File: config.mk
export PLATFORM = asap7
export DESIGN_NAME = mem_arbiter_flat
export DESIGN_NICKNAME = d
export VERILOG_FILES = /design/src/rtl/mem_arbiter_if.sv /design/src/rtl/mem_arbiter.sv /design/src/flat_wrapper.sv
export SDC_FILE = /design/constraint.sdc
export NUM_CORES = 1
export LEC_CHECK = 0
export ABC_AREA = 1
export BUFFER_PORTS_ARGS = -buffer_cell BUFx2_ASAP7_75t_R
export CORE_MARGIN = 1
export CORE_UTILIZATION = 30
export CORNER = WC
export DETAILED_ROUTE_END_ITERATION = 10
export GPL_TIMING_DRIVEN = 1
export PLACE_DENSITY = 0.75
export SYNTH_ARGS = -nofsm -noshare
export SYNTH_HDL_FRONTEND = slang
export SYNTH_SLANG_ARGS = --single-unit
File: constraint.sdc
# times in ps, capacitances in fF
create_clock -name CLK -period 910 [get_ports CLK]
set_input_delay 182 -clock CLK [delete_from_list [all_inputs] [get_ports CLK]]
set_output_delay 182 -clock CLK [all_outputs]
set_load 10 [all_outputs]
File: src/rtl/mem_arbiter_if.sv
// ============================================================================
// Module   : mem_arbiter_if
// Purpose  : Fetch, data and RAM-port signal bundle shared by the arbiter and its users.
// Revision : 1.0
// ============================================================================
`default_nettype none

interface mem_arbiter_if;
  logic        iREN;
  logic [31:0] iaddr;
  logic [31:0] iload;
  logic        ihit;
  logic        dREN;
  logic        dWEN;
  logic [31:0] daddr;
  logic [31:0] dstore;
  logic [31:0] dload;
  logic        dhit;
  logic        derr;
  logic        halt;
  logic        ramREN;
  logic        ramWEN;
  logic [31:0] ramaddr;
  logic [31:0] ramstore;
  logic [31:0] ramload;
  logic [1:0]  ramstate;

  modport slave (
    input  iREN, iaddr, dREN, dWEN, daddr, dstore, halt, ramload, ramstate,
    output iload, ihit, dload, dhit, derr, ramREN, ramWEN, ramaddr, ramstore
  );

  modport master (
    output iREN, iaddr, dREN, dWEN, daddr, dstore, halt, ramload, ramstate,
    input  iload, ihit, dload, dhit, derr, ramREN, ramWEN, ramaddr, ramstore
  );
endinterface

`default_nettype wire

File: src/rtl/mem_arbiter.sv
// ============================================================================
// Module   : mem_arbiter
// Purpose  : Shares one RAM port between fetch and data; data wins, bounded by starvation count.
// Revision : 1.0
// ============================================================================
`default_nettype none

module mem_arbiter #(
  parameter int STARVE_MAX = 4,
  parameter int CNT_W      = 3
) (
  input  wire logic    CLK,
  input  wire logic    nRST,
  mem_arbiter_if.slave bus
);

  localparam logic [1:0] STATE_IDLE   = 2'd0;
  localparam logic [1:0] STATE_DGRANT = 2'd1;
  localparam logic [1:0] STATE_IGRANT = 2'd2;

  localparam logic [1:0] RAM_ACCESS = 2'b10;
  localparam logic [1:0] RAM_ERROR  = 2'b11;

  localparam logic [CNT_W-1:0] STARVE_LIMIT = CNT_W'(STARVE_MAX);

  logic [1:0]       state_q, state_d;
  logic [CNT_W-1:0] starve_cnt_q, starve_cnt_d;

  logic w_d_req;
  logic w_force_i;
  logic w_access;
  logic w_error;

  assign w_d_req   = bus.dREN | bus.dWEN;
  assign w_force_i = bus.iREN & ~bus.halt & (starve_cnt_q == STARVE_LIMIT);
  assign w_access  = (bus.ramstate == RAM_ACCESS);
  assign w_error   = (bus.ramstate == RAM_ERROR);

  always_ff @(posedge CLK or negedge nRST) begin
    if (!nRST) begin
      state_q      <= STATE_IDLE;
      starve_cnt_q <= '0;
    end else begin
      state_q      <= state_d;
      starve_cnt_q <= starve_cnt_d;
    end
  end

  always_comb begin
    state_d      = state_q;
    starve_cnt_d = starve_cnt_q;
    case (state_q)
      STATE_IDLE: begin
        if (w_d_req && !w_force_i)          state_d = STATE_DGRANT;
        else if (bus.iREN && !bus.halt)     state_d = STATE_IGRANT;
      end
      STATE_DGRANT: begin
        if (!w_d_req) begin
          state_d = STATE_IDLE;
        end else if (w_access) begin
          state_d = STATE_IDLE;
          // Only data grants that actually kept fetch waiting count toward starvation.
          if (!bus.iREN)                         starve_cnt_d = '0;
          else if (starve_cnt_q != STARVE_LIMIT) starve_cnt_d = starve_cnt_q + CNT_W'(1);
        end else if (w_error) begin
          state_d = STATE_IDLE;
        end
      end
      STATE_IGRANT: begin
        if (!bus.iREN) begin
          state_d = STATE_IDLE;
        end else if (w_access) begin
          state_d      = STATE_IDLE;
          starve_cnt_d = '0;
        end else if (w_error) begin
          state_d = STATE_IDLE;
        end
      end
      default: state_d = STATE_IDLE;
    endcase
  end

  always_comb begin
    bus.ramREN   = 1'b0;
    bus.ramWEN   = 1'b0;
    bus.ramaddr  = '0;
    bus.ramstore = '0;
    bus.ihit     = 1'b0;
    bus.iload    = '0;
    bus.dhit     = 1'b0;
    bus.dload    = '0;
    bus.derr     = 1'b0;
    case (state_q)
      STATE_DGRANT: begin
        bus.ramWEN   = bus.dWEN;
        bus.ramREN   = bus.dREN & ~bus.dWEN;
        bus.ramaddr  = bus.daddr;
        bus.ramstore = bus.dstore;
        if (w_d_req && w_access) begin
          bus.dhit  = 1'b1;
          bus.dload = bus.ramload;
        end else if (w_d_req && w_error) begin
          bus.derr = 1'b1;
        end
      end
      STATE_IGRANT: begin
        bus.ramREN  = 1'b1;
        bus.ramaddr = bus.iaddr;
        if (bus.iREN && w_access) begin
          bus.ihit  = 1'b1;
          bus.iload = bus.ramload;
        end
      end
      default: ;
    endcase
  end

endmodule

`default_nettype wire

File: src/flat_wrapper.sv
// flat-port wrapper written by rule: the top's interface ports become plain ports
module mem_arbiter_flat 
#(
  parameter int STARVE_MAX = 4,
  parameter int CNT_W      = 3
)
  (CLK, nRST, bus_iREN, bus_iaddr, bus_dREN, bus_dWEN, bus_daddr, bus_dstore, bus_halt, bus_ramload, bus_ramstate, bus_iload, bus_ihit, bus_dload, bus_dhit, bus_derr, bus_ramREN, bus_ramWEN, bus_ramaddr, bus_ramstore);
  mem_arbiter_if bus_i ();
  input  wire logic CLK;
  input  wire logic nRST;
  input wire logic [$bits(bus_i.iREN)-1:0] bus_iREN;
  input wire logic [$bits(bus_i.iaddr)-1:0] bus_iaddr;
  input wire logic [$bits(bus_i.dREN)-1:0] bus_dREN;
  input wire logic [$bits(bus_i.dWEN)-1:0] bus_dWEN;
  input wire logic [$bits(bus_i.daddr)-1:0] bus_daddr;
  input wire logic [$bits(bus_i.dstore)-1:0] bus_dstore;
  input wire logic [$bits(bus_i.halt)-1:0] bus_halt;
  input wire logic [$bits(bus_i.ramload)-1:0] bus_ramload;
  input wire logic [$bits(bus_i.ramstate)-1:0] bus_ramstate;
  output wire logic [$bits(bus_i.iload)-1:0] bus_iload;
  output wire logic [$bits(bus_i.ihit)-1:0] bus_ihit;
  output wire logic [$bits(bus_i.dload)-1:0] bus_dload;
  output wire logic [$bits(bus_i.dhit)-1:0] bus_dhit;
  output wire logic [$bits(bus_i.derr)-1:0] bus_derr;
  output wire logic [$bits(bus_i.ramREN)-1:0] bus_ramREN;
  output wire logic [$bits(bus_i.ramWEN)-1:0] bus_ramWEN;
  output wire logic [$bits(bus_i.ramaddr)-1:0] bus_ramaddr;
  output wire logic [$bits(bus_i.ramstore)-1:0] bus_ramstore;
  assign bus_i.iREN = bus_iREN;
  assign bus_i.iaddr = bus_iaddr;
  assign bus_i.dREN = bus_dREN;
  assign bus_i.dWEN = bus_dWEN;
  assign bus_i.daddr = bus_daddr;
  assign bus_i.dstore = bus_dstore;
  assign bus_i.halt = bus_halt;
  assign bus_i.ramload = bus_ramload;
  assign bus_i.ramstate = bus_ramstate;
  assign bus_iload = bus_i.iload;
  assign bus_ihit = bus_i.ihit;
  assign bus_dload = bus_i.dload;
  assign bus_dhit = bus_i.dhit;
  assign bus_derr = bus_i.derr;
  assign bus_ramREN = bus_i.ramREN;
  assign bus_ramWEN = bus_i.ramWEN;
  assign bus_ramaddr = bus_i.ramaddr;
  assign bus_ramstore = bus_i.ramstore;
  mem_arbiter #(.STARVE_MAX(STARVE_MAX), .CNT_W(CNT_W)) u_core (.CLK(CLK), .nRST(nRST), .bus(bus_i));
endmodule
## After elaboration in Yosys (flattened, before gate mapping)

Index checks and enable logic that the tools add are counted.

| storage, ports and cells | value |
|---|---|
| bits in latches | 0 |
| bits in read-only memories | 0 |
| input bits | 136 |
| output and inout port bits | 133 |
| memories | 0 |
| register bits | 5 |
| bits in writable memories | 0 |

| operators by class | value |
|---|---|
| bitwise logic cells | 6 |
| reduce and logical (&&, ||, !) cells | 10 |
| $mul | 0 |
| shift-type cells | 0 |
| $lt $le $gt $ge | 0 |
| add/subtract/negate cells | 1 |
| equal/unequal tests | 12 |
| mux-type cells | 29 |
| div/mod/pow operators | 0 |

Operators with widths:

| kind | number |
|---|---|
| 2-to-1 mux 32 bit | 5 |
| case mux 32 bit (2 select lines) | 1 |
| 2-to-1 mux 3 bit | 6 |
| 2-to-1 mux 2 bit | 6 |
| 2-to-1 mux 1 bit | 8 |
| equality test 2 bit (second input constant) | 3 |
| != test 2 x 1 -> 1 bit (second input constant) | 3 |
| case mux 2 bit (3 select lines) | 1 |
| case mux 3 bit (2 select lines) | 1 |
| AND reduction 6 bit | 1 |
| logical AND 1 bit | 5 |
| adder 3 x 1 -> 3 bit (second input constant) | 1 |
| AND 1 bit | 3 |
| equality test 3 bit (second input constant) | 1 |
| != test 3 x 1 -> 1 bit (second input constant) | 1 |
| != test 3 x 2 -> 1 bit (second input constant) | 1 |
| != test 3 bit (second input constant) | 1 |
| equality test 2 x 1 -> 1 bit (second input constant) | 1 |
| logical NOT 1 bit | 2 |
| logical NOT 2 bit | 1 |
| != test 2 bit (second input constant) | 1 |
| inverter 1 bit | 2 |
| case mux 1 bit (2 select lines) | 1 |
| nonzero test 2 bit | 1 |
| bitwise OR 1 bit | 1 |

## Longest topological paths before layout

Gate-level depths: netlist of run 1.

| depth | value |
|---|---|
| depth in word-level cells | 7 |
| depth in mapped cells | 7 |
| mapped depth without buffers | 7 |

## Worst setup path after synthesis of run 1

Ideal clock, no wire load.

| timing path | value |
|---|---|
| path kind | input to output |
| from | input port bus_ramstate[1] |
| to | output port bus_iload[10] |
| stages on the path | 5 |
| arrival time | 417.1 ps |
| buffers on the path | 2 |
| path slack | 310.9 ps |
| path through | INVx1 -> NOR2x1 -> BUFx3 -> BUFx2 -> AND3x1 |

| between the ends | value |
|---|---|
| cells in the longest elaborated chain, start to end | 4 |

Ends and longest elaborated chain:

| item | line | text |
|---|---|---|
| start: declaration | flat_wrapper.sv:19 | `input wire logic [$bits(bus_i.ramstate)-1:0] bus_ramstate;` |
| equality test 2 bit | mem_arbiter.sv:36 | `assign w_access = (bus.ramstate == RAM_ACCESS);` |
| logical AND 1 bit | mem_arbiter.sv:109 | `if (bus.iREN && w_access) begin` |
| 2-to-1 mux 32 bit | mem_arbiter.sv:109 |  |
| 2-to-1 mux 32 bit | mem_arbiter.sv:93 | `case (state_q)` |
| end: declaration | flat_wrapper.sv:20 | `output wire logic [$bits(bus_i.iload)-1:0] bus_iload;` |

Every way passes these cells.

## Final worst setup path of run 1

| timing path | value |
|---|---|
| from | register u_core.state_q[0] |
| to | output port bus_dload[27] |

| between the ends | value |
|---|---|
| cells in the longest elaborated chain, start to end | 2 |

Ends and longest elaborated chain:

| item | line | text |
|---|---|---|
| start: declaration | mem_arbiter.sv:26 | `logic [1:0] state_q, state_d;` |
| start signal: assignment | mem_arbiter.sv:44 | `state_q <= state_d;` |
| equality test 2 x 1 -> 1 bit | mem_arbiter.sv:93 |  |
| 2-to-1 mux 32 bit | mem_arbiter.sv:93 |  |
| end: declaration | flat_wrapper.sv:22 | `output wire logic [$bits(bus_i.dload)-1:0] bus_dload;` |

Every way passes these cells.

==> impl_results.md, run 1 <==
- Area added between synthesis and finish: 90.1%
- Routed Antenna Nets: 0
- Clock Skew: 2.77 ps
- Wire length per cell: 2.17 µm
- Clk sink count: 5
- Antenna Cells: 0
- Crit path launch type: flip-flop
- Largest net degree at the start of global routing: 52
- RSZ-0062 raised after global routing: false
- Avg Inst Size Synth: 0.0999 µm²
- CTS tree: done
- Clock latency on the worst-skew pair: 52 ps
- Post-synth cell types: 23
- Achievable Freq: 1360 MHz
- Cells after Synth: 222
- DR pass1 iterations: 4
- Std cell rows: 31
- Slowest CP cell: DFFASRHQNx1
- Post-route insts no fill: 536
- Cell area after synthesis: 22.2 µm²
- Core area: 71.4 µm²
- Async SR Flop Fraction: 100%
- Dpl hpwl: 994 µm
- Worst EP required: 728 ps
- Ys flop type: DFFASRHQNx1
- Slew @ Worst Pin: 272 ps
- Root buffer cell: BUFx2
- Clk buf depth: 2
- WP data arrival: 551 ps
- Drc violations: 0
- Via/cell ratio: 6.15
- Share of cells above drive strength 1: 59.7%
- Setup ws final: 177 ps
- Hold Vio Cnt, Final: 0
- Post-synthesis register bit count: 5
- Endpoints failing setup: 0
- Setup TNS Final: 0 ps
- Relative slew margins: 14.9%
- CTS Buf Count: 3
- Final Max Slew Viols: 0
- Pleak: 579 nW
- Global placer's final weighted congestion: 0.594
- Resize count post-CTS: 0
- Hold crit path type: reg2reg
- Layout fillers: 412
- Post-CTS Hold Buffers: 0
- Crit Path Class: reg2out
- H-tree Lvls: 1
- Initial core utilization: 31.1%
- Post-synthesis sequential area ratio: 8.55%
- Worst-path cell chain: INVx3 -> NAND2x2 -> NOR2x2 -> AND3x1 -> BUFx2
- Ys Warns: 1
- Tcrit/Tclk final: 80.5%
- DIE HEIGHT: 10.6 µm
- Iter 0 DRT Violations: 113
- GRT overflow: 0
- Die area: 112 µm²
- Delay of the slowest critical-path stage: 134 ps
- Min cycle time layout: 733 ps
- Peak VDD IR: 1.40 mV
- Cell Pwr Density: 5380 nW/µm²
- Vias: 3297
- CP endpoint kind: output port
- Wirelength, routed: 1160 µm
- First-pass GRT wire length: 1640 µm
- Max_cap viols: 0
- Port-buffer cells: 268
- DIE WIDTH: 10.6 µm
- Placed Instances: 532
- DP Worst Slack: 204 ps
- Crit path max fanout: 36
- Setup Buffers After CTS: 0
- I/O pins: 269
- Status: complete, no violations
- CTS clk-pin slew, worst paths: 19 ps
- Final hold slack: 118 ps
- Vias in the first global route: 3111
- Total GRT Usage: 11.6%
- Final nets: 611
==> area by class of cell <==
cell class	instances	area (µm²)	area share (%)
Clock buffer	4	0.292	0.692
Inverter	17	0.846	2.01
Multi-Input combinational cell	173	17.3	41.1
Sequential cell	5	1.90	4.50
Tap cell	62	1.81	4.29
Tie cell	5	0.219	0.519
Timing Repair Buffer	270	19.8	46.9
==> kinds of logic after synthesis <==
family | Yosys count | synth area share, %
compound gates | 42 | 24.1
buf+inv | 43 | 13.1
flops | 5 | 8.55
other cells | 1 | 0.197
simple gates | 131 | 54.1
==> worst paths after layout <==
| kind | startpoint | end | slack, ps | cells past startpoint |
|---|---|---|---|---|
| setup / recovery | u_core.state_q[0] | bus_dload[27] | 177 | 5 |
| hold / removal | u_core.starve_cnt_q[1] | u_core.starve_cnt_q[1] | 118 | 3 |
| setup reg to reg | u_core.state_q[0] | u_core.starve_cnt_q[2] | 417 | 6 |
| hold reg to reg | u_core.starve_cnt_q[1] | u_core.starve_cnt_q[1] | 118 | 3 |
| max in group asynchronous | nRST | u_core.state_q[1] | 772 | 1 |
| min in group asynchronous | nRST | u_core.starve_cnt_q[1] | 123 | 1 |
==> critical path: cells and delay by family (launching register included) <==
kind	cells	cell delay (ps)
buf+inv	2	149
flops	1	134
simple gates	3	202
==> layer usage <==
metal / vias to the layer above / global-route usage, % / routed length, µm
M7: - / 0 / 0
M1: 1297 / - / -
M5: 0 / 4.42 / 76
M4: 108 / 10.5 / 266
M6: 0 / 0 / 0
M2: 1528 / 20.6 / 329
M3: 364 / 21.8 / 490
==> per-stage QoR <==
stage          cell area, µm²  total power [W]  utilization (%)
4_1_cts                  42.2         0.000228             59.0
3_3_place_gp             41.9         0.000221             58.6
5_1_grt                  42.2         0.000233             59.0
2_1_floorplan            22.4         0.000182                -
6_report                 42.2         0.000227             59.0
3_5_place_dp             41.9         0.000222             58.6
==> layout by cell type (no fill, tap or decap), drive strengths merged <==
| cell type | count |
|---|---|
| AND2 | 1 |
| AND3 | 98 |
| AO21 | 2 |
| AO22 | 33 |
| AOI21 | 4 |
| BUF | 274 |
| DFFASRHQN | 5 |
| INV | 17 |
| NAND2 | 13 |
| NAND3 | 3 |
| NOR2 | 14 |
| NOR3 | 1 |
| OAI21 | 3 |
| OR3 | 1 |
| TIEHI | 5 |
==> flip-flops by register name, summed over array words and instances, names as in the netlist <==
signal               count
u_core.starve_cnt_q      3
u_core.state_q           2
==> report_power, final <==
group | internal (W) | switching [W] | total (W)
Combinational | 0.0000540 | 0.000156 | 0.000210
Clock | 0.00000342 | 0.00000212 | 0.00000555
Sequential | 0.00000792 | 0.00000323 | 0.0000112
Total | 0.0000654 | 0.000161 | 0.000227
==> cells in the mapped netlist (2+ instances only) <==
cell         instances  area, µm²
AOI21x1              4      0.467
INVx3                3      0.219
BUFx3                6      0.525
OAI21x1              3      0.350
INVx1               13      0.569
DFFASRHQNx1          5       1.90
AO22x1              32       4.20
AND3x1              98       8.57
AO21x1               2      0.175
NOR2x1              13       1.14
BUFx2               19       1.39
NAND2x1             12       1.05
NAND3x1              2      0.321
(Power assumes the default switching activity.)
==> inputs of run 2 (changes only) <==
Settings changed: CORE_UTILIZATION 30 to 29, PLACE_DENSITY 0.75 to 0.76.
Clock period 910 ps to 670 ps, I/O delays scaled along.
==> impl_results.md, run 2 (synthesized netlist as in run 1, its figures left out) <==
- Resize count post-CTS: 0
- Iter 0 DRT Violations: 108
- Global placer's final weighted congestion: 0.625
- Cell Pwr Density: 7270 nW/µm²
- Final Max Slew Viols: 0
- Crit path max fanout: 34
- RSZ-0062 raised after global routing: false
- Die area: 115 µm²
- Crit Path Class: reg2out
- Port-buffer cells: 268
- Setup Buffers After CTS: 0
- CTS Buf Count: 3
- Initial core utilization: 29.5%
- Cell Area, Placed: 42.1 µm²
- Largest net degree at the start of global routing: 61
- R2R depth: 6
- CP endpoint kind: output port
- Setup TNS Final: 0 ps
- Drc violations: 0
- Largest register FFs: 3
- Min cycle time layout: 610 ps
- DIE WIDTH: 10.7 µm
- Most frequent cells in the layout: BUFx2, AND3x1, AO22x1
- Status: complete, no violations
- Antenna Cells: 0
- Biggest regs: u_core.starve_cnt_q x3, u_core.state_q x2
- WP data arrival: 476 ps
- Std cell rows: 32
- H-tree Lvls: 1
- DR pass1 iterations: 4
- Max_cap viols: 0
- Wirelength, routed: 1090 µm
- Worst EP required: 536 ps
- Relative slew margins: 16.6%
- Share of cells above drive strength 1: 60.0%
- Total GRT Usage: 10.5%
- Most flops, register: u_core.starve_cnt_q
- Area added between synthesis and finish: 91.3%
- Final nets: 614
- Pleak: 583 nW
- Core area: 75.1 µm²
- Peak VDD IR: 2.09 mV
- CTS clk-pin slew, worst paths: 19 ps
- Vias: 3378
- DIE HEIGHT: 10.7 µm
- Root buffer cell: BUFx2
- CTS tree: done
- Routed Antenna Nets: 0
- GRT overflow: 0
- Dpl hpwl: 938 µm
- Via/cell ratio: 6.24
- Hold Vio Cnt, Final: 0
- Endpoints failing setup: 0
- Vias in the first global route: 3089
- Tcrit/Tclk final: 91.0%
- Most common cell after layout, fill and taps aside: BUFx2
- Final instance area: 42.4 µm²
- Hold crit path type: in2async
- Clock latency on the worst-skew pair: 52 ps
- Wire length per cell: 2.02 µm
- Crit path launch type: flip-flop
- Clock Skew: 2.37 ps
- Slew @ Worst Pin: 267 ps
- I/O pins: 269
- Clk sink count: 5
- Clk buf depth: 2
- Achievable Freq: 1640 MHz
- Post-CTS Hold Buffers: 0
- First-pass GRT wire length: 1540 µm
==> run 2: cell count changes in the layout (fill, tap and decap cells not counted), sizes merged <==
cell and delta:
BUF +3
==> run 2: routing by layer <==
layer | global-route usage (%) | part of all wire [%] | routed length (µm) | vias up
M7 | 0 | 0 | 0 | -
M6 | 0 | 0 | 0 | 0
M5 | 4.29 | 7.4 | 81 | 0
M4 | 8.68 | 24 | 258 | 115
M3 | 19.2 | 41 | 445 | 390
M2 | 19.8 | 28 | 306 | 1570
M1 | - | - | - | 1303
==> run 2: final timing paths <==
kind / endpoint / slack [ps] / from
worst max-delay path: bus_ramaddr[31] / 60 / u_core.state_q[0]
worst min-delay path: u_core.starve_cnt_q[0] / 75 / nRST
worst max register to register: u_core.starve_cnt_q[2] / 177 / u_core.state_q[0]
worst min register to register: u_core.starve_cnt_q[1] / 120 / u_core.starve_cnt_q[1]
max in group asynchronous: u_core.state_q[1] / 581 / nRST
min in group CLK: u_core.starve_cnt_q[1] / 120 / u_core.starve_cnt_q[1]
==> run 2: area by class of cell <==
cell class | instances | area, µm²
Fill cell | 460 | 32.7
Timing Repair Buffer | 273 | 20.0
Multi-Input combinational cell | 173 | 17.3
Sequential cell | 5 | 1.90
Tap cell | 64 | 1.87
Inverter | 17 | 0.846
Clock buffer | 4 | 0.292
Tie cell | 5 | 0.219
==> run 2: critical path, stage by stage (launching register included) <==
cell and delay, ps:
DFFASRHQNx1 134, NOR2x1 142, AO22x1 81, BUFx2 62
==> run 2: per-stage QoR <==
step           worst slack (ps)  utilization [%]  hold WS, ps  power [W]  instances
6_report                   60.1             56.5         75.4   0.000308        541
3_3_place_gp                103             56.1          116   0.000300        537
5_1_grt                    33.9             56.5         74.8   0.000317        541
3_5_place_dp                101             56.1          120   0.000302        537
4_1_cts                    55.4             56.5         75.5   0.000309        541
2_1_floorplan               165                -          106   0.000248        226
==> run 2: report_power, final <==
group / switching, W / internal [W] / leakage (nW)
Sequential: 0.00000441 / 0.0000108 / 11.1
Clock: 0.00000284 / 0.00000465 / 3.77
Combinational: 0.000210 / 0.0000748 / 569
==> inputs of run 3 (changes only) <==
Settings changed: CTS_CLUSTER_DIAMETER set to 15, GPL_TIMING_DRIVEN 1 to 0, REMOVE_ABC_BUFFERS set to 1.
==> impl_results.md, run 3 (synthesized netlist as in run 1, its figures left out) <==
- Status: complete, no violations
- Final instance area: 43.4 µm²
- Biggest regs: u_core.starve_cnt_q x3, u_core.state_q x2
- Antenna Cells: 0
- Iter 0 DRT Violations: 93
- Most frequent cells in the layout: BUFx2, AND3x1, AO22x1
- Initial core utilization: 29.5%
- Global placer's final weighted congestion: 0.606
- Vias in the first global route: 3191
- Die area: 115 µm²
- Delay of the slowest critical-path stage: 134 ps
- Final nets: 619
- Wirelength, routed: 1130 µm
- Clock latency on the worst-skew pair: 53 ps
- Area added between synthesis and finish: 95.9%
- Root buffer cell: BUFx2
- Wire length per cell: 2.06 µm
- Final Util: 57.8%
- H-tree Lvls: 1
- R2R depth: 6
- Endpoints failing setup: 0
- CTS tree: done
- DR pass1 iterations: 4
- I/O pins: 269
- Min cycle time layout: 639 ps
- DP Worst Slack: 49.2 ps
- Achievable Freq: 1560 MHz
- Port-buffer cells: 268
- Hold Vio Cnt, Final: 0
- Crit path max fanout: 34
- Cell Area, Placed: 43.0 µm²
- Relative slew margins: 14.9%
- Via/cell ratio: 6.34
- CTS Buf Count: 3
- CP endpoint kind: output port
- Cell Pwr Density: 7200 nW/µm²
- Critical path depth in cells: 5
- DIE WIDTH: 10.7 µm
- Setup ws final: 31.0 ps
- CP top delay family: simple AND/OR/NAND/NOR gates
- Pleak: 611 nW
- Crit path launch type: flip-flop
- First-pass GRT wire length: 1580 µm
- Largest register FFs: 3
- GRT overflow: 0
- Final Max Slew Viols: 0
- Drc violations: 0
- CTS clk-pin slew, worst paths: 19 ps
- Tcrit/Tclk final: 95.4%
- Setup Buffers After CTS: 0
- Final hold slack: 73.8 ps
- WP data arrival: 505 ps
- RSZ-0062 raised after global routing: false
- CP Launch Point: u_core.state_q[0]
- Slew @ Worst Pin: 272 ps
- Critical R2R Launch: u_core.state_q[0]
- Dpl hpwl: 965 µm
- Clk sink count: 5
- Worst-path cell chain: INVx3 -> NAND2x2 -> NOR2x2 -> AND3x1 -> BUFx2
- Largest net degree at the start of global routing: 35
- Peak VDD IR: 2.08 mV
- Total GRT Usage: 10.8%
- Std cell rows: 32
- Number of buffer and inverter stages on the critical path: 2
- Vias: 3462
- Worst EP required: 536 ps
- Max_cap viols: 0
- Share of cells above drive strength 1: 60.4%
- Clock Skew: 2.81 ps
- DIE HEIGHT: 10.7 µm
- Slowest CP cell: DFFASRHQNx1
- Clk buf depth: 2
- Most common cell after layout, fill and taps aside: BUFx2
- Routed Antenna Nets: 0
- Core area: 75.1 µm²
- Total chip power: 0.000313 W
- Hold crit path type: in2async
- Most flops, register: u_core.starve_cnt_q
- Crit Path Class: reg2out
[run 3: cell count changes in the layout (fill, tap and decap cells not counted)]
| cell | previous run | this run |
|---|---|---|
| BUFx6f | 1 | 9 |
| NOR2x2 | 1 | 2 |
| BUFx2 | 276 | 272 |
[run 3: path summary, 6_finish.rpt]
path | end | slack, ps
setup reg to reg | u_core.starve_cnt_q[2] | 203
hold / removal | u_core.starve_cnt_q[1] | 74
max in group asynchronous | u_core.state_q[0] | 581
hold reg to reg | u_core.starve_cnt_q[1] | 118
min in group CLK | u_core.starve_cnt_q[1] | 118
setup / recovery | bus_dload[0] | 31
[run 3: area by class of cell]
cell class	instances	area, µm²
timing repair buffer	277	20.8
multi-input combinational	174	17.5
tie	5	0.219
inverter	17	0.846
clock buffer	4	0.292
tap	64	1.87
sequential	5	1.90
fill	427	31.7
[run 3: routing by layer]
layer  vias to the layer above  routed length (µm)  GRT usage (%)  part of all wire (%)
M1                        1314                   -              -                     -
M4                         108                 258           9.15                    23
M6                           0                   0              0                     0
M2                        1656                 334           19.3                    30
M7                           -                   0              0                     0
M3                         384                 451           20.5                    40
M5                           0                  82           4.66                   7.3
[run 3: per-stage QoR]
| step | cells | setup TNS (ps) |
|---|---|---|
| floorplan | 200 | -120 |
| global placement | 532 | -6491 |
| detailed placement | 541 | 0 |
| CTS | 546 | 0 |
| global route | 546 | 0 |
| finish | 546 | 0 |
[run 3: where the power goes]
part / total [W] / leakage [nW] / internal (W) / switching (W)
Clock: 0.00000748 / 3.77 / 0.00000464 / 0.00000283
Sequential: 0.0000153 / 11.1 / 0.0000108 / 0.00000455
Combinational: 0.000290 / 596 / 0.0000774 / 0.000212
Total: 0.000313 / 611 / 0.0000928 / 0.000219
[run 3: worst reg2reg max path, stage delays in order (launching register included)]
cell and delay, ps:
DFFASRHQNx1 131, INVx3 80, NAND2x2 56, NOR2x2 65, OAI21x1 56, NOR2x1 28
AOI21x1 19
[run 3: repair_timing]
action,CTS,global route
gates resized for setup,1,0
setup endpoints to repair,33,0
hold buffers,0,0
